## config.mk

```make
export PLATFORM = ihp-sg13g2
export DESIGN_NAME = sar_search_flat
export DESIGN_NICKNAME = d
export VERILOG_FILES = /design/src/rtl/sar_search_if.sv /design/src/rtl/sar_search.sv /design/src/flat_wrapper.sv
export SDC_FILE = /design/constraint.sdc
export NUM_CORES = 1
export LEC_CHECK = 0
export BUFFER_PORTS_ARGS = -buffer_cell sg13g2_buf_2
export CAP_MARGIN = 25
export CELL_PAD_IN_SITES_DETAIL_PLACEMENT = 0
export CELL_PAD_IN_SITES_GLOBAL_PLACEMENT = 1
export CORE_AREA = 17 17 80 83
export DETAILED_ROUTE_END_ITERATION = 10
export DIE_AREA = 0 0 97 100
export GPL_TIMING_DRIVEN = 0
export PLACE_DENSITY = 0.66
export SLEW_MARGIN = 0
export SYNTH_ARGS = -nofsm -noshare
export SYNTH_HDL_FRONTEND = slang
export SYNTH_SLANG_ARGS = --single-unit
```

## constraint.sdc

```tcl
create_clock -name clk -period 0.8 [get_ports clk]
set_input_delay 0 -clock clk [delete_from_list [all_inputs] [get_ports clk]]
set_output_delay 0 -clock clk [all_outputs]
set_load 0.05 [all_outputs]
```

## src/rtl/sar_search_if.sv

```systemverilog
// Bus between the successive-approximation controller and its magnitude
// comparator: trial operand out, three relational flags back, plus the
// start/busy/done handshake and the held search outcome.
interface sar_search_if #(
    parameter int WIDTH = 2
);
    logic             start;
    logic [WIDTH-1:0] guess;
    logic             Gt;
    logic             Eq;
    logic             Lt;
    logic             busy;
    logic             done;
    logic [WIDTH-1:0] result;
    logic             found;
    logic             err;

    // Controller side: issues guesses, consumes comparator flags.
    modport master (
        input  start, Gt, Eq, Lt,
        output guess, busy, done, result, found, err
    );

    // Environment side: requests searches, supplies comparator flags.
    modport slave (
        output start, Gt, Eq, Lt,
        input  guess, busy, done, result, found, err
    );
endinterface

```

## src/rtl/sar_search.sv

```systemverilog
// Successive-approximation search controller. Finds the comparator's unknown
// b operand by binary search, MSB first, one trial per cycle, leaving early
// on Eq. A final VERIFY cycle confirms the assembled value. Malformed flag
// patterns (none or several set) end the search with err raised.
module sar_search #(
    parameter int WIDTH = 2
) (
    input  logic         clk,
    input  logic         rst,
    sar_search_if.master bus
);
    localparam int IDX_W = (WIDTH > 1) ? $clog2(WIDTH) : 1;

    typedef enum logic [1:0] {
        S_IDLE,
        S_TRIAL,
        S_VERIFY,
        S_DONE
    } state_t;

    state_t           r_state,  w_state_nxt;
    logic [WIDTH-1:0] r_guess,  w_guess_nxt;
    logic [WIDTH-1:0] r_result, w_result_nxt;
    logic [IDX_W-1:0] r_idx,    w_idx_nxt;
    logic             r_found,  w_found_nxt;
    logic             r_err,    w_err_nxt;
    logic             w_onehot;

    assign w_onehot = $onehot({bus.Gt, bus.Eq, bus.Lt});

    // Next-state and next-datapath decode; comparator flags are valid in the
    // same cycle as the guess because the comparator is purely combinational.
    always_comb begin
        // NOTE: every target takes its held value first, so no path through
        // the case statement can leave a signal unassigned and infer a latch.
        w_state_nxt  = r_state;
        w_guess_nxt  = r_guess;
        w_result_nxt = r_result;
        w_idx_nxt    = r_idx;
        w_found_nxt  = r_found;
        w_err_nxt    = r_err;

        case (r_state)
            S_IDLE: begin
                if (bus.start) begin
                    w_state_nxt = S_TRIAL;
                    w_guess_nxt = WIDTH'(1) << (WIDTH - 1);
                    w_idx_nxt   = IDX_W'(WIDTH - 1);
                    w_found_nxt = 1'b0;
                    w_err_nxt   = 1'b0;
                end
            end

            S_TRIAL: begin
                if (!w_onehot) begin
                    w_state_nxt  = S_DONE;
                    w_err_nxt    = 1'b1;
                    w_found_nxt  = 1'b0;
                    w_result_nxt = r_guess;
                end else if (bus.Eq) begin
                    w_state_nxt  = S_DONE;
                    w_found_nxt  = 1'b1;
                    w_result_nxt = r_guess;
                end else begin
                    // Lt keeps the trial bit, Gt clears it.
                    w_guess_nxt[r_idx] = bus.Lt;
                    if (r_idx != '0) begin
                        w_guess_nxt[r_idx - 1'b1] = 1'b1;
                        w_idx_nxt                 = r_idx - 1'b1;
                    end else begin
                        w_state_nxt = S_VERIFY;
                    end
                end
            end

            S_VERIFY: begin
                w_state_nxt  = S_DONE;
                w_result_nxt = r_guess;
                if (!w_onehot) begin
                    w_err_nxt   = 1'b1;
                    w_found_nxt = 1'b0;
                end else begin
                    // Lt or Gt here means the comparator contradicted itself.
                    w_found_nxt = bus.Eq;
                end
            end

            S_DONE: begin
                w_state_nxt = S_IDLE;
            end

            default: begin
                w_state_nxt = S_IDLE;
            end
        endcase
    end

    // State and datapath registers with synchronous reset that aborts any search.
    always_ff @(posedge clk) begin
        // NOTE: non-blocking assignments here so every register samples the
        // pre-edge values computed above, independent of statement order.
        if (rst) begin
            r_state  <= S_IDLE;
            r_guess  <= '0;
            r_result <= '0;
            r_idx    <= '0;
            r_found  <= 1'b0;
            r_err    <= 1'b0;
        end else begin
            r_state  <= w_state_nxt;
            r_guess  <= w_guess_nxt;
            r_result <= w_result_nxt;
            r_idx    <= w_idx_nxt;
            r_found  <= w_found_nxt;
            r_err    <= w_err_nxt;
        end
    end

    assign bus.guess  = r_guess;
    assign bus.busy   = (r_state == S_TRIAL) || (r_state == S_VERIFY);
    assign bus.done   = (r_state == S_DONE);
    assign bus.result = r_result;
    assign bus.found  = r_found;
    assign bus.err    = r_err;
endmodule

```

## src/flat_wrapper.sv

```systemverilog
// flat-port wrapper written by rule: the top's interface ports become plain ports
module sar_search_flat 
#(
    parameter int WIDTH = 2
)
  (clk, rst, bus_start, bus_Gt, bus_Eq, bus_Lt, bus_guess, bus_busy, bus_done, bus_result, bus_found, bus_err);
  sar_search_if #(.WIDTH(WIDTH)) bus_i ();
  input  logic clk;
  input  logic rst;
  input wire logic [$bits(bus_i.start)-1:0] bus_start;
  input wire logic [$bits(bus_i.Gt)-1:0] bus_Gt;
  input wire logic [$bits(bus_i.Eq)-1:0] bus_Eq;
  input wire logic [$bits(bus_i.Lt)-1:0] bus_Lt;
  output wire logic [$bits(bus_i.guess)-1:0] bus_guess;
  output wire logic [$bits(bus_i.busy)-1:0] bus_busy;
  output wire logic [$bits(bus_i.done)-1:0] bus_done;
  output wire logic [$bits(bus_i.result)-1:0] bus_result;
  output wire logic [$bits(bus_i.found)-1:0] bus_found;
  output wire logic [$bits(bus_i.err)-1:0] bus_err;
  assign bus_i.start = bus_start;
  assign bus_i.Gt = bus_Gt;
  assign bus_i.Eq = bus_Eq;
  assign bus_i.Lt = bus_Lt;
  assign bus_guess = bus_i.guess;
  assign bus_busy = bus_i.busy;
  assign bus_done = bus_i.done;
  assign bus_result = bus_i.result;
  assign bus_found = bus_i.found;
  assign bus_err = bus_i.err;
  sar_search #(.WIDTH(WIDTH)) u_core (.clk(clk), .rst(rst), .bus(bus_i));
endmodule
```

# Word-level counts from Yosys, hierarchy flattened
# Cells that the tools add are included.
# W data, S select, Z words.
dict set report totals {
  register_bits 9
  wordCells 68
}
dict set report classes {
  n_eq_ne 10
  n_lt_le_gt_ge 4
  addsub 3
  reduce_logical 14
  bitwise_logic 1
  muxes 30
}
# operator count
set ops {}
lappend ops {{$mux W2} 10}
lappend ops {{$mux W1} 11}
lappend ops {{$pmux W2 S2} 2}
lappend ops {{$pmux W2 S4} 1}
lappend ops {{$ne A2 B2 Y1 const B} 3}
lappend ops {{$reduce_and A3 Y1} 2}
lappend ops {{$reduce_bool A2 Y1} 3}
lappend ops {{$eq A2 B1 Y1 const B} 2}
lappend ops {{$eq A2 B2 Y1 const B} 2}
lappend ops {{$lt A1 B2 Y1 const B} 2}
lappend ops {{$ne A4 B4 Y1 const B} 1}
lappend ops {{$pmux W1 S2} 2}
lappend ops {{$reduce_and A2 Y1} 2}
lappend ops {{$reduce_and A4 Y1} 1}
lappend ops {{$ne A3 B3 Y1 const B} 1}
lappend ops {{$pmux W1 S3} 1}
lappend ops {{$reduce_bool A3 Y1} 1}
lappend ops {{$add A1 B1 Y2} 1}
lappend ops {{$add A2 B1 Y2} 1}
lappend ops {{$bwmux W2} 1}
lappend ops {{$demux W1 S1} 2}
lappend ops {{$ge A1 B1 Y1 const B} 2}
lappend ops {{$logic_and A1 B1 Y1} 2}
lappend ops {{$logic_not A2 Y1} 1}
lappend ops {{5 further kinds} 5}

# Depth between registers and ports, before layout
# Gate-level depths: netlist (run 1).
dict set report depth {
  ltp_word 10
  ltp_mapped 5
}

# Least setup slack after synthesis (run 1)
# Ideal clock, no wire load.
dict set report synth_path {
  path_type {register -> register}
  from {register u_core.r_state[0]}
  to {register u_core.r_err (netlist: u_core.bus.err)}
  arrival_ns 0.945
  path_stages_with_launch 6
  t_required_ns 0.665
  slack_ns -0.281
  n_path_buf 1
  path_cell_list {dfrbpq_1 buf_4 inv_1 nor2_1 or3_1 a221oi_1}
}
dict set report synth_between {
  elab_chain_cells 4
  elab_cells_between_ends 9
  classes_between {eq/ne: 4; mux: 1; reduce/logical: 4}
}
# item line_no
set synth_rtl {}
lappend synth_rtl {{start, declared} sar_search.sv:21} ;# state_t r_state, w_state_nxt;
lappend synth_rtl {{start signal, assigned} sar_search.sv:110} ;# r_state <= w_state_nxt;
lappend synth_rtl {{$eq A2 B2 Y1 or $eq A2 B1 Y1 (tied branches)} sar_search.sv:43} ;# case (r_state)
lappend synth_rtl {{$reduce_or A2 Y1 (no line)} n/a}
lappend synth_rtl {{$ne A2 B2 Y1 (no line) or $reduce_bool A2 Y1 (tied branches)} n/a}
lappend synth_rtl {{$reduce_and A3 Y1 (no line)} n/a}
lappend synth_rtl {{end signal, assigned} sar_search.sv:115} ;# r_err <= w_err_nxt;
lappend synth_rtl {{end, declared} sar_search.sv:26} ;# logic r_err, w_err_nxt;
# Parallel ways exist; a longest one is shown, timed or not.
# A chain may end at the register's enable or synchronous reset.

# Final worst setup path (run 1)
dict set report layout_path {
  from {register u_core.r_state[1]}
  to {register u_core.r_guess[0] (netlist: u_core.bus.guess[0])}
}
dict set report layout_between {
  elab_chain_cells 3
  elab_cells_between_ends 8
  classes_between {eq/ne: 4; mux: 1; reduce/logical: 3}
}
# item line_no
set layout_rtl {}
lappend layout_rtl {{$eq A2 B1 Y1 or $logic_not A2 Y1 (tied branches)} sar_search.sv:43}
lappend layout_rtl {{$ne A2 B1 Y1 (no line) (tied with other cells)} n/a}
lappend layout_rtl {{$reduce_and A4 Y1 (no line)} n/a}
lappend layout_rtl {{end signal, assigned} sar_search.sv:111} ;# r_guess <= w_guess_nxt;
lappend layout_rtl {{end, declared} sar_search.sv:22} ;# logic [WIDTH-1:0] r_guess, w_guess_nxt;
# Parallel ways exist; a longest one is shown, timed or not.

==> out/qor.json, run 1 <==
{
  "drc": 0,
  "cts_hold_repair.buffers": 0,
  "die_h_um": 100,
  "clock_skew_ns": 0.00892,
  "first_global_vias": 592,
  "grt_max_degree": 9,
  "floorplan.core_area_sq_mm": 0.00377,
  "dp_slack_ns": -0.277,
  "yosys_warnings": 1,
  "detailroute.wirelength.metal3_um": 852,
  "layout.cells.most_common": "sg13g2_buf_2",
  "timing.final.max_slew_violations": 0,
  "rr_endpoint": "u_core.bus.guess[0]",
  "drv_fanout": 0,
  "worst_path_required_time_ns": 0.84,
  "std_cell_rows": 16,
  "numCtsBuffers": 3,
  "nets": 113,
  "area.sequential_sq_um": 445,
  "grt_first_pass_wirelength_mm": 3.59,
  "synth.lib_cells_used.distinct": 22,
  "drt_first_iter_violations": 44,
  "filler_cell_count": 266,
  "design_power_total_mw": 1.19,
  "finalWorstPathRequiredPeriod_ns": 0.859,
  "wl_metal2_mm": 1.23,
  "post_synth.cell_area_avg_sq_um": 14.7,
  "timing.slew.headroom_pct": 89.3,
  "synth_top_area_share_pct": 42.2,
  "highest_layer": "Metal4",
  "synth_top_cell_by_area": "sg13g2_dfrbpq_1",
  "cts_root_buffer": "sg13g2_buf_2",
  "leakagePower_nw": 151,
  "floorplan.initialDensity_pct": 27.7,
  "top_achievable_clock_speed_mhz": 1160,
  "ioPinCount": 14,
  "dp.cells": 94,
  "grt_setup_unrepaired": "yes",
  "post_synth_main_area_contributors": "sg13g2_dfrbpq_1 42%, sg13g2_a21oi_1 7.8%, sg13g2_o21ai_1 7.8%",
  "max-vdd-ir-drop_uv": 3400,
  "diodes_inserted": 0,
  "post_synth_inst_count": 71,
  "worst_r2r_path_depth": 6,
  "timing_worst_setup_path_type": "flip-flop to flip-flop",
  "final-instance-count-excl-fill": 106,
  "cap_viol_max_count": 0,
  "placed_wire_length_estimate_after_detailed_placement_mm": 1.63,
  "timing.reg2reg.setup_slack_ns": -0.06,
  "drtAntennaViolNets": 0,
  "tightest_slew_ns": 0.269,
  "global_route.overflow_total": 0,
  "fin_crit_sh_pct": 107,
  "run_status": "finished, violations left",
  "r2r-start": "u_core.r_state[1]",
  "final_critical_path_setup_slack_ns": -0.0593,
  "p_per_area_mw_per_mm2": 850,
  "drt_first_pass_iters": 4,
  "seq_area_frac_synth_pct": 42.2,
  "final-hold-violation-count": 0,
  "tritoncts_clock_tree": "built",
  "hold_path_class": "input port to flip-flop",
  "floorplan.die_area_sq_mm": 0.00970,
  "io_buffer_count": 13,
  "multi_input_gate_area_in_the_final_layout_sq_um": 570,
  "h-tree-depth": 1,
  "timing.critical_path.from": "u_core.r_state[1]",
  "worst_setup_hold_path_clk_slew_ns": 0.05,
  "type_of_destination_of_the_critical_path": "flip-flop",
  "grt_util_all_layers_pct": 3.49,
  "violations": "negative setup slack",
  "critical_path.endpoint": "u_core.bus.guess[0]",
  "postSynthRegisterBits": 9,
  "cts.sinks": 9,
  "clkLatencyLatePin_ns": 0.16,
  "cts_buffer_depth": 2,
  "routedWlPerCell_um": 20.3,
  "antenna_found_initial": 0,
  "syn-cell-area_sq_mm": 0.00105,
  "mostFrequentLayoutCells": "15 x sg13g2_buf_2, 9 x sg13g2_o21ai_1, 9 x sg13g2_buf_1, 9 x sg13g2_tiehi",
  "final_weighted_congestion_in_routability_driven_placement": 0.436,
  "n_tap_cell": 0,
  "fp.dieW_um": 97,
  "fin_hold_ws_ns": 0.0277,
  "layout-area-overhead-vs-synth_pct": 33.7,
  "metal4WireLength_um": 69,
  "drive_above_1_share_pct": 31.1,
  "finalSetupViolCount": 7,
  "critical_path.startpoint_type": "flip-flop",
  "avgViaCountPerCell": 5.47,
  "detailroute.via_count": 580,
  "critical_path_arrival_ns": 0.90,
  "cp_max_fo": 3,
  "route.final.wire_length_mm": 2.15
}
metrics by stage:
stage	instance area, sq um	utilization, %	setup TNS, ns
floorplan	1130	-	-0.0131
global placement	1250	33.1	-0.255
detailed placement	1260	33.5	-1.28
CTS	1360	36.1	-0.269
global route	1400	37.0	-0.784
finish	1400	37.0	-0.283
cells by family after synthesis:
group                  Yosys count  synth area share, %
AND/OR/NAND/NOR                 27                 23.8
AO/OA/AOI/OAI                   24                 23.4
flip-flops                       9                 42.2
buffers and inverters            7                 5.38
XOR/XNOR                         2                 2.78
multiplexers                     1                 1.74
other                            1                0.694
synth_stat cells, drive strengths merged:
master  count
a21oi       9
dfrbpq      9
o21ai       9
nor2        6
inv         5
nor3        5
nand2b      4
nor2b       4
a21o        3
a221oi      3
and2        3
nand2       3
buf         2
mux2        1
nand3       1
or3         1
tiehi       1
xnor2       1
xor2        1
how the worst min path moves through the flow:
stage,startpoint,to,slack (ns),cells after the start
2_1_floorplan,rst,u_core.bus.guess[0],0.05,1
3_3_place_gp,rst,u_core.bus.result[0],0.19,2
3_5_place_dp,rst,u_core.r_state[1],0.19,2
4_1_cts,rst,u_core.bus.err,0.02,2
5_1_grt,rst,u_core.bus.result[0],0.03,2
6_report,rst,u_core.bus.result[0],0.03,2
state kept, by name, summed over array words and instances, names as in the netlist:
name,count
u_core.bus.err,1
u_core.bus.found,1
u_core.bus.guess,2
u_core.bus.result,2
u_core.r_idx,1
u_core.r_state,2
critical path: stages (launching register included):
cell	delay [ns]
sg13g2_dfrbpq_2	0.20
sg13g2_buf_8	0.07
sg13g2_nand2b_2	0.11
sg13g2_nor3_2	0.14
sg13g2_buf_1	0.10
sg13g2_nand2b_1	0.07
sg13g2_a21oi_2	0.05
layout make-up:
class / count / area share (%)
multi-input combinational: 54 / 40.8
sequential: 9 / 31.8
timing repair buffer: 25 / 17.9
tie: 9 / 4.68
inverter: 5 / 2.47
clock buffer: 3 / 1.95
clock inverter: 1 / 0.390
power breakdown:
part / switching (mW) / total, mW / internal (mW)
combinational: 0.188 / 0.322 / 0.134
clock: 0.105 / 0.183 / 0.0785
sequential: 0.0221 / 0.683 / 0.660
layer usage:
metal	GRT usage [%]	up-vias
Metal5	0	-
Metal4	0	0
Metal3	5.05	13
Metal2	9.59	254
Metal1	-	313
what timing repair did:
| action | 4_1_cts | 5_1_grt |
|---|---|---|
| setup buffers | 8 | 2 |
| pin swaps | 3 | 6 |
| resized for setup | 11 | 5 |
| endpoints found under the setup margin | 11 | 9 |
Note: power is estimated with default switching activity, not from simulation.
==> run 2: changes to the inputs <==
--- a/config.mk
+++ b/config.mk
@@ -14,6 +14,7 @@
 export DIE_AREA = 0 0 97 100
 export GPL_TIMING_DRIVEN = 0
 export PLACE_DENSITY = 0.66
+export RECOVER_POWER = 25
 export SLEW_MARGIN = 0
 export SYNTH_ARGS = -nofsm -noshare
 export SYNTH_HDL_FRONTEND = slang
==> run 2 against run 1 <==
Net effect:
- the flow still finishes with violations (negative setup slack)
- final cell count stayed put
- utilization about the same
- combinational power hardly changed
- sequential share of layout area about the same
- clock power hardly changed
- maximum frequency is the same
- non-clock buffer count did not move
- critical path depth did not move
- count of clock-buffer cells in the layout is the same
- largest power group unchanged
==> out/qor.json, run 2 (synthesized netlist as in run 1, its figures left out) <==
{
  "nets": {"value": 113, "change": "unchanged"},
  "std_cell_rows": {"value": 16, "change": "unchanged"},
  "layout-area-overhead-vs-synth_pct": 33.5,
  "finalWorstPathRequiredPeriod": {"value": 0.859, "unit": "ns", "change": "unchanged"},
  "grt_setup_unrepaired": "yes",
  "type_of_destination_of_the_critical_path": "flip-flop",
  "floorplan.die_area": {"value": 0.00970, "unit": "sq mm", "change": "unchanged"},
  "drive_above_1_share": {"value": 30.2, "unit": "%", "change": "-0.94 points"},
  "antenna_found_initial": {"value": 0, "change": "unchanged"},
  "timing.critical_path.from": "u_core.r_state[1]",
  "filler_cell_count": {"value": 266, "change": "unchanged"},
  "dp.cells": {"value": 94, "change": "unchanged"},
  "critical_path_arrival": {"value": 0.90, "unit": "ns", "change": "about the same"},
  "timing_worst_setup_path_type": "flip-flop to flip-flop",
  "io_buffer_count": {"value": 13, "change": "unchanged"},
  "drtAntennaViolNets": {"value": 0, "change": "unchanged"},
  "n_tap_cell": {"value": 0, "change": "unchanged"},
  "worst_setup_hold_path_clk_slew": {"value": 0.05, "unit": "ns", "change": "about the same"},
  "h-tree-depth": {"value": 1, "change": "unchanged"},
  "cts_buffer_depth": {"value": 2, "change": "unchanged"},
  "route.final.wire_length": {"value": 2.15, "unit": "mm", "change": "about the same"},
  "layout.cells.most_common": "sg13g2_buf_2",
  "cts_hold_repair.buffers": {"value": 0, "change": "unchanged"},
  "drv_fanout": {"value": 0, "change": "unchanged"},
  "cp_max_fo": {"value": 3, "change": "unchanged"},
  "die_h": {"value": 100, "unit": "um", "change": "unchanged"},
  "leakagePower": {"value": 151, "unit": "nW", "change": "about the same"},
  "avgViaCountPerCell": {"value": 5.47, "change": "unchanged"},
  "timing.slew.headroom": {"value": 89.3, "unit": "%", "change": "unchanged"},
  "final_weighted_congestion_in_routability_driven_placement": {"value": 0.436, "change": "unchanged"},
  "tightest_slew": {"value": 0.269, "unit": "ns", "change": "unchanged"},
  "critical_path.startpoint_type": "flip-flop",
  "grt_first_pass_wirelength": {"value": 3.59, "unit": "mm", "change": "unchanged"},
  "worst_r2r_path_depth": {"value": 6, "change": "unchanged"},
  "final_critical_path_setup_slack": {"value": -0.0593, "unit": "ns", "change": "unchanged"},
  "ioPinCount": {"value": 14, "change": "unchanged"},
  "p_per_area": {"value": 851, "unit": "mW/mm^2", "change": "+0.10%"},
  "drt_first_iter_violations": {"value": 43, "change": "-2.3%"},
  "final-instance-count-excl-fill": {"value": 106, "change": "unchanged"},
  "routedWlPerCell": {"value": 20.3, "unit": "um", "change": "about the same"},
  "max-vdd-ir-drop": {"value": 3400, "unit": "uV", "change": "unchanged"},
  "drc": {"value": 0, "change": "unchanged"},
  "mostFrequentLayoutCells": "14 x sg13g2_buf_2, 10 x sg13g2_buf_1, 9 x sg13g2_o21ai_1, 9 x sg13g2_tiehi",
  "drt_first_pass_iters": {"value": 4, "change": "unchanged"},
  "grt_max_degree": {"value": 9, "change": "unchanged"},
  "detailroute.via_count": {"value": 580, "change": "unchanged"},
  "cap_viol_max_count": {"value": 0, "change": "unchanged"},
  "numCtsBuffers": {"value": 3, "change": "unchanged"},
  "final-hold-violation-count": {"value": 0, "change": "unchanged"},
  "worst_path_required_time": {"value": 0.84, "unit": "ns", "change": "about the same"},
  "diodes_inserted": {"value": 0, "change": "unchanged"},
  "rr_endpoint": "u_core.bus.guess[0]",
  "cts_root_buffer": "sg13g2_buf_2",
  "design_power_total": {"value": 1.19, "unit": "mW", "change": "about the same"},
  "fp.dieW": {"value": 97, "unit": "um", "change": "unchanged"},
  "violations": "negative setup slack",
  "first_global_vias": {"value": 592, "change": "unchanged"},
  "grt_util_all_layers": {"value": 3.49, "unit": "%", "change": "unchanged"},
  "r2r-start": "u_core.r_state[1]",
  "fin_crit_sh": {"value": 107, "unit": "%", "change": "unchanged"},
  "timing.reg2reg.setup_slack": {"value": -0.06, "unit": "ns", "change": "about the same"},
  "global_route.overflow_total": {"value": 0, "change": "unchanged"},
  "placed_wire_length_estimate_after_detailed_placement": {"value": 1.63, "unit": "mm", "change": "unchanged"},
  "clkLatencyLatePin": {"value": 0.16, "unit": "ns", "change": "about the same"},
  "floorplan.core_area": {"value": 0.00377, "unit": "sq mm", "change": "unchanged"},
  "hold_path_class": "input port to flip-flop",
  "fin_util": {"value": 37.0, "unit": "%", "change": "-0.048 points"},
  "critical_path.endpoint": "u_core.bus.guess[0]",
  "clock_skew": {"value": 0.00892, "unit": "ns", "change": "unchanged"},
  "top_achievable_clock_speed": {"value": 1160, "unit": "MHz", "change": "unchanged"},
  "timing.final.max_slew_violations": {"value": 0, "change": "unchanged"},
  "cts.sinks": {"value": 9, "change": "unchanged"},
  "dp_slack": {"value": -0.277, "unit": "ns", "change": "unchanged"},
  "finalSetupViolCount": {"value": 7, "change": "unchanged"},
  "floorplan.initialDensity": {"value": 27.7, "unit": "%", "change": "unchanged"},
  "run_status": "finished, violations left",
  "tritoncts_clock_tree": "built"
}
run 2: changes by cell type in the layout (fill, tap and decap cells not counted):
cell          before  now
sg13g2_buf_1       9   10
sg13g2_buf_2      15   14
run 2: worst min path at each step:
stage               startpoint                    to  slack, ns  cells past startpoint
CTS                        rst        u_core.bus.err       0.02                      2
global placement           rst  u_core.bus.result[0]       0.19                      2
floorplan                  rst   u_core.bus.guess[0]       0.05                      1
detailed placement         rst     u_core.r_state[1]       0.19                      2
finish                     rst  u_core.bus.result[0]       0.03                      2
global route               rst  u_core.bus.result[0]       0.03                      2
run 2: critical path: stages (launching register included):
cell and delay, ns:
sg13g2_dfrbpq_2 0.20, sg13g2_buf_8 0.07, sg13g2_nand2b_2 0.11, sg13g2_nor3_2 0.14, sg13g2_buf_1 0.10, sg13g2_nand2b_1 0.07, sg13g2_a21oi_2 0.05
run 2: through the flow:
step | TNS, ns | hold slack (ns) | area (sq um)
after CTS | -0.269 | 0.0164 | 1360
after floorplan | -0.0131 | 0.0527 | 1130
after global placement | -0.255 | 0.194 | 1250
final | -0.283 | 0.0277 | 1400
after global routing | -0.784 | 0.0257 | 1400
after detailed placement | -1.28 | 0.193 | 1260
run 2: timing repair:
item	in CTS	in global routing
setup buffers	8	2
pin swaps	3	6
resized for setup	11	5
setup endpoints to repair	11	9
run 2: layer usage:
layer	share of wire [%]	GRT usage, %	routed length [um]	vias up
Metal2	57	9.59	1230	254
Metal4	3.2	0	69	0
Metal1	-	-	-	313
Metal5	0	0	0	-
Metal3	40	5.05	852	13
run 2: cell type report:
type,instances,area [sq um],share of cell area [%]
clock buffer,3,27.2,1.95
sequential,9,445,31.9
multi-input combinational,54,570,40.8
tie,9,65.3,4.68
clock inverter,1,5.44,0.390
inverter,5,34.5,2.47
timing repair buffer,25,249,17.8
run 2: report_power, final:
group	switching, mW	internal, mW
combinational	0.188	0.134
sequential	0.0220	0.660
clock	0.105	0.0785
==> run 3: changes to the inputs <==
--- a/config.mk
+++ b/config.mk
@@ -13,6 +13,7 @@
 export DETAILED_ROUTE_END_ITERATION = 10
 export DIE_AREA = 0 0 97 100
 export GPL_TIMING_DRIVEN = 0
+export MAX_ROUTING_LAYER = Metal4
 export PLACE_DENSITY = 0.66
 export RECOVER_POWER = 25
 export SLEW_MARGIN = 0
==> run 3 against run 2 <==
Net effect:
- clock power about the same
- clock skew about the same
- register-to-register slack about the same
- global-route usage up 1.4 points
- final area unchanged
- the run still ends with negative setup slack unresolved
- maximum frequency up 0.26%
==> out/qor.json, run 3 (synthesized netlist as in run 1, its figures left out) <==
{
  "final_critical_path_setup_slack": {"value": -0.0570, "unit": "ns", "change": "+0.00226 ns"},
  "cts_hold_repair.buffers": {"value": 0, "change": "unchanged"},
  "cts_root_buffer": "sg13g2_buf_2",
  "route.final.wire_length": {"value": 2.15, "unit": "mm", "change": "-0.23%"},
  "finalWorstPathRequiredPeriod": {"value": 0.857, "unit": "ns", "change": "-0.00226 ns"},
  "floorplan.core_area": {"value": 0.00377, "unit": "sq mm", "change": "unchanged"},
  "h-tree-depth": {"value": 1, "change": "unchanged"},
  "detailroute.via_count": {"value": 567, "change": "-2.2%"},
  "run_status": "finished, violations left",
  "timing.slew.headroom": {"value": 89.5, "unit": "%", "change": "+0.28 points"},
  "timing.hold.worst_path_depth": {"value": 2, "change": "unchanged"},
  "max-vdd-ir-drop": {"value": 3410, "unit": "uV", "change": "+0.34%"},
  "r2r-start": "u_core.r_state[1]",
  "mostFrequentLayoutCells": "14 x sg13g2_buf_2, 10 x sg13g2_buf_1, 9 x sg13g2_o21ai_1, 9 x sg13g2_tiehi",
  "grt_setup_unrepaired": "yes",
  "cap_viol_max_count": {"value": 0, "change": "unchanged"},
  "final-hold-violation-count": {"value": 0, "change": "unchanged"},
  "worst_path_required_time": {"value": 0.84, "unit": "ns", "change": "about the same"},
  "drive_above_1_share": {"value": 30.2, "unit": "%", "change": "unchanged"},
  "worst_setup_hold_path_clk_slew": {"value": 0.05, "unit": "ns", "change": "about the same"},
  "layout.cells.most_common": "sg13g2_buf_2",
  "holdCritStartpoint": "rst",
  "type_of_destination_of_the_critical_path": "flip-flop",
  "final_weighted_congestion_in_routability_driven_placement": {"value": 0.533, "change": "+22%"},
  "drtAntennaViolNets": {"value": 0, "change": "unchanged"},
  "drt_first_pass_iters": {"value": 4, "change": "unchanged"},
  "rr_endpoint": "u_core.bus.guess[0]",
  "grt_max_degree": {"value": 9, "change": "unchanged"},
  "floorplan.initialDensity": {"value": 27.7, "unit": "%", "change": "unchanged"},
  "violations": "negative setup slack",
  "drt_first_iter_violations": {"value": 40, "change": "-7.0%"},
  "antenna_found_initial": {"value": 0, "change": "unchanged"},
  "io_buffer_count": {"value": 13, "change": "unchanged"},
  "diodes_inserted": {"value": 0, "change": "unchanged"},
  "drc": {"value": 0, "change": "unchanged"},
  "leakagePower": {"value": 151, "unit": "nW", "change": "unchanged"},
  "global_route.overflow_total": {"value": 0, "change": "unchanged"},
  "cp_max_fo": {"value": 3, "change": "unchanged"},
  "hold_path_class": "input port to flip-flop",
  "critical_path_arrival": {"value": 0.90, "unit": "ns", "change": "about the same"},
  "nets": {"value": 113, "change": "unchanged"},
  "layout-area-overhead-vs-synth": {"value": 33.5, "unit": "%", "change": "unchanged"},
  "fin_util": {"value": 37.0, "unit": "%", "change": "unchanged"},
  "final_area": {"value": 0.00140, "unit": "sq mm", "change": "unchanged"},
  "grt_first_pass_wirelength": {"value": 3.60, "unit": "mm", "change": "+0.22%"},
  "avgViaCountPerCell": {"value": 5.35, "change": "-2.2%"},
  "metal3_usage_in_global_routing": {"value": 5.05, "unit": "%", "change": "unchanged"},
  "tritoncts_clock_tree": "built",
  "fin_crit_sh": {"value": 107, "unit": "%", "change": "-0.28 points"},
  "top_achievable_clock_speed": {"value": 1170, "unit": "MHz", "change": "+0.26%"},
  "finalSetupViolCount": {"value": 7, "change": "unchanged"},
  "ioPinCount": {"value": 14, "change": "unchanged"},
  "worst_r2r_path_depth": {"value": 6, "change": "unchanged"},
  "groute.layer.metal4.usage": {"value": 0, "unit": "%", "change": "unchanged"},
  "tightest_slew": {"value": 0.263, "unit": "ns", "change": "-0.00690 ns"},
  "cts_buffer_depth": {"value": 2, "change": "unchanged"},
  "clkLatencyLatePin": {"value": 0.16, "unit": "ns", "change": "about the same"},
  "std_cell_rows": {"value": 16, "change": "unchanged"},
  "globalRoutemetal2Util": {"value": 9.59, "unit": "%", "change": "unchanged"},
  "p_per_area": {"value": 851, "unit": "mW/mm^2", "change": "about the same"},
  "design_power_total": {"value": 1.19, "unit": "mW", "change": "about the same"},
  "critical_path.startpoint_type": "flip-flop",
  "floorplan.die_area": {"value": 0.00970, "unit": "sq mm", "change": "unchanged"},
  "timing.reg2reg.setup_slack": {"value": -0.06, "unit": "ns", "change": "about the same"},
  "numCtsBuffers": {"value": 3, "change": "unchanged"},
  "timing.final.max_slew_violations": {"value": 0, "change": "unchanged"},
  "placed_wire_length_estimate_after_detailed_placement": {"value": 1.63, "unit": "mm", "change": "unchanged"},
  "routedWlPerCell": {"value": 20.3, "unit": "um", "change": "-0.23%"},
  "timing.setup.tns": {"value": -0.295, "unit": "ns", "change": "-0.0119 ns"},
  "post_dp_cell_area": {"value": 0.00126, "unit": "sq mm", "change": "unchanged"},
  "capture_endpoint_of_the_worst_hold_path": "u_core.bus.result[0]",
  "first_global_vias": {"value": 600, "change": "+1.4%"},
  "grt_util_all_layers": {"value": 4.90, "unit": "%", "change": "+1.4 points"},
  "timing_worst_setup_path_type": "flip-flop to flip-flop",
  "die_h": {"value": 100, "unit": "um", "change": "unchanged"},
  "fp.dieW": {"value": 97, "unit": "um", "change": "unchanged"},
  "grt.busiest_layer": "Metal2",
  "n_tap_cell": {"value": 0, "change": "unchanged"},
  "clock_skew": {"value": 0.00846, "unit": "ns", "change": "-0.000463 ns"},
  "drv_fanout": {"value": 0, "change": "unchanged"},
  "cts.sinks": {"value": 9, "change": "unchanged"}
}
[run 3: cell counts in the layout (fill, tap and decap cells not counted)]
Identical to the previous run, type by type.
[run 3: how the worst max path moves through the flow]
| stage | depth (start not counted) | end | slack, ns | startpoint |
|---|---|---|---|---|
| after global placement | 5 | u_core.bus.guess[1] | -0.11 | u_core.r_state[1] |
| after CTS | 5 | u_core.bus.guess[1] | -0.07 | u_core.r_state[1] |
| final | 6 | u_core.bus.guess[0] | -0.06 | u_core.r_state[1] |
| after floorplan | 5 | u_core.bus.guess[1] | -0.01 | u_core.r_state[1] |
| after global routing | 6 | u_core.bus.err | -0.13 | u_core.r_state[1] |
| after detailed placement | 6 | u_core.bus.guess[1] | -0.28 | u_core.r_state[1] |
[run 3: worst max-delay path, stage by stage, from the launching register on]
cell and delay [ns]:
sg13g2_dfrbpq_2 0.20, sg13g2_buf_8 0.07, sg13g2_nand2b_2 0.11, sg13g2_nor3_2 0.14, sg13g2_buf_1 0.10, sg13g2_nand2b_1 0.07, sg13g2_a21oi_2 0.05
[run 3: routing by layer]
metal | vias to the layer above | wire length [um]
Metal1 | 312 | -
Metal2 | 245 | 1260
Metal3 | 10 | 844
Metal4 | 0 | 47
Metal5 | - | 0
[run 3: through the flow]
step	hold WS (ns)	setup WS, ns	instances
2_1_floorplan	0.0527	-0.0114	79
3_3_place_gp	0.194	-0.108	92
3_5_place_dp	0.193	-0.277	94
4_1_cts	0.0164	-0.0702	104
5_1_grt	0.0257	-0.127	106
6_report	0.0264	-0.0570	106
[run 3: final cells by class]
| cell class | instances | area (sq um) |
|---|---|---|
| clock buffers | 3 | 27.2 |
| clock inverters | 1 | 5.44 |
| fillers | 266 | 2380 |
| inverters | 5 | 34.5 |
| multi-input cells | 54 | 570 |
| flip-flops and latches | 9 | 445 |
| tie cells | 9 | 65.3 |
| repair buffers | 25 | 249 |
[run 3: where the power goes]
| group | total [mW] | switching, mW | internal [mW] |
|---|---|---|---|
| logic | 0.322 | 0.188 | 0.134 |
| clock network | 0.183 | 0.104 | 0.0785 |
| registers | 0.682 | 0.0220 | 0.660 |
[run 3: timing repair]
item / 4_1_cts / 5_1_grt
setup buffers: 8 / 2
endpoints found under the setup margin: 11 / 9
pin swaps: 3 / 6
resized for setup: 11 / 5
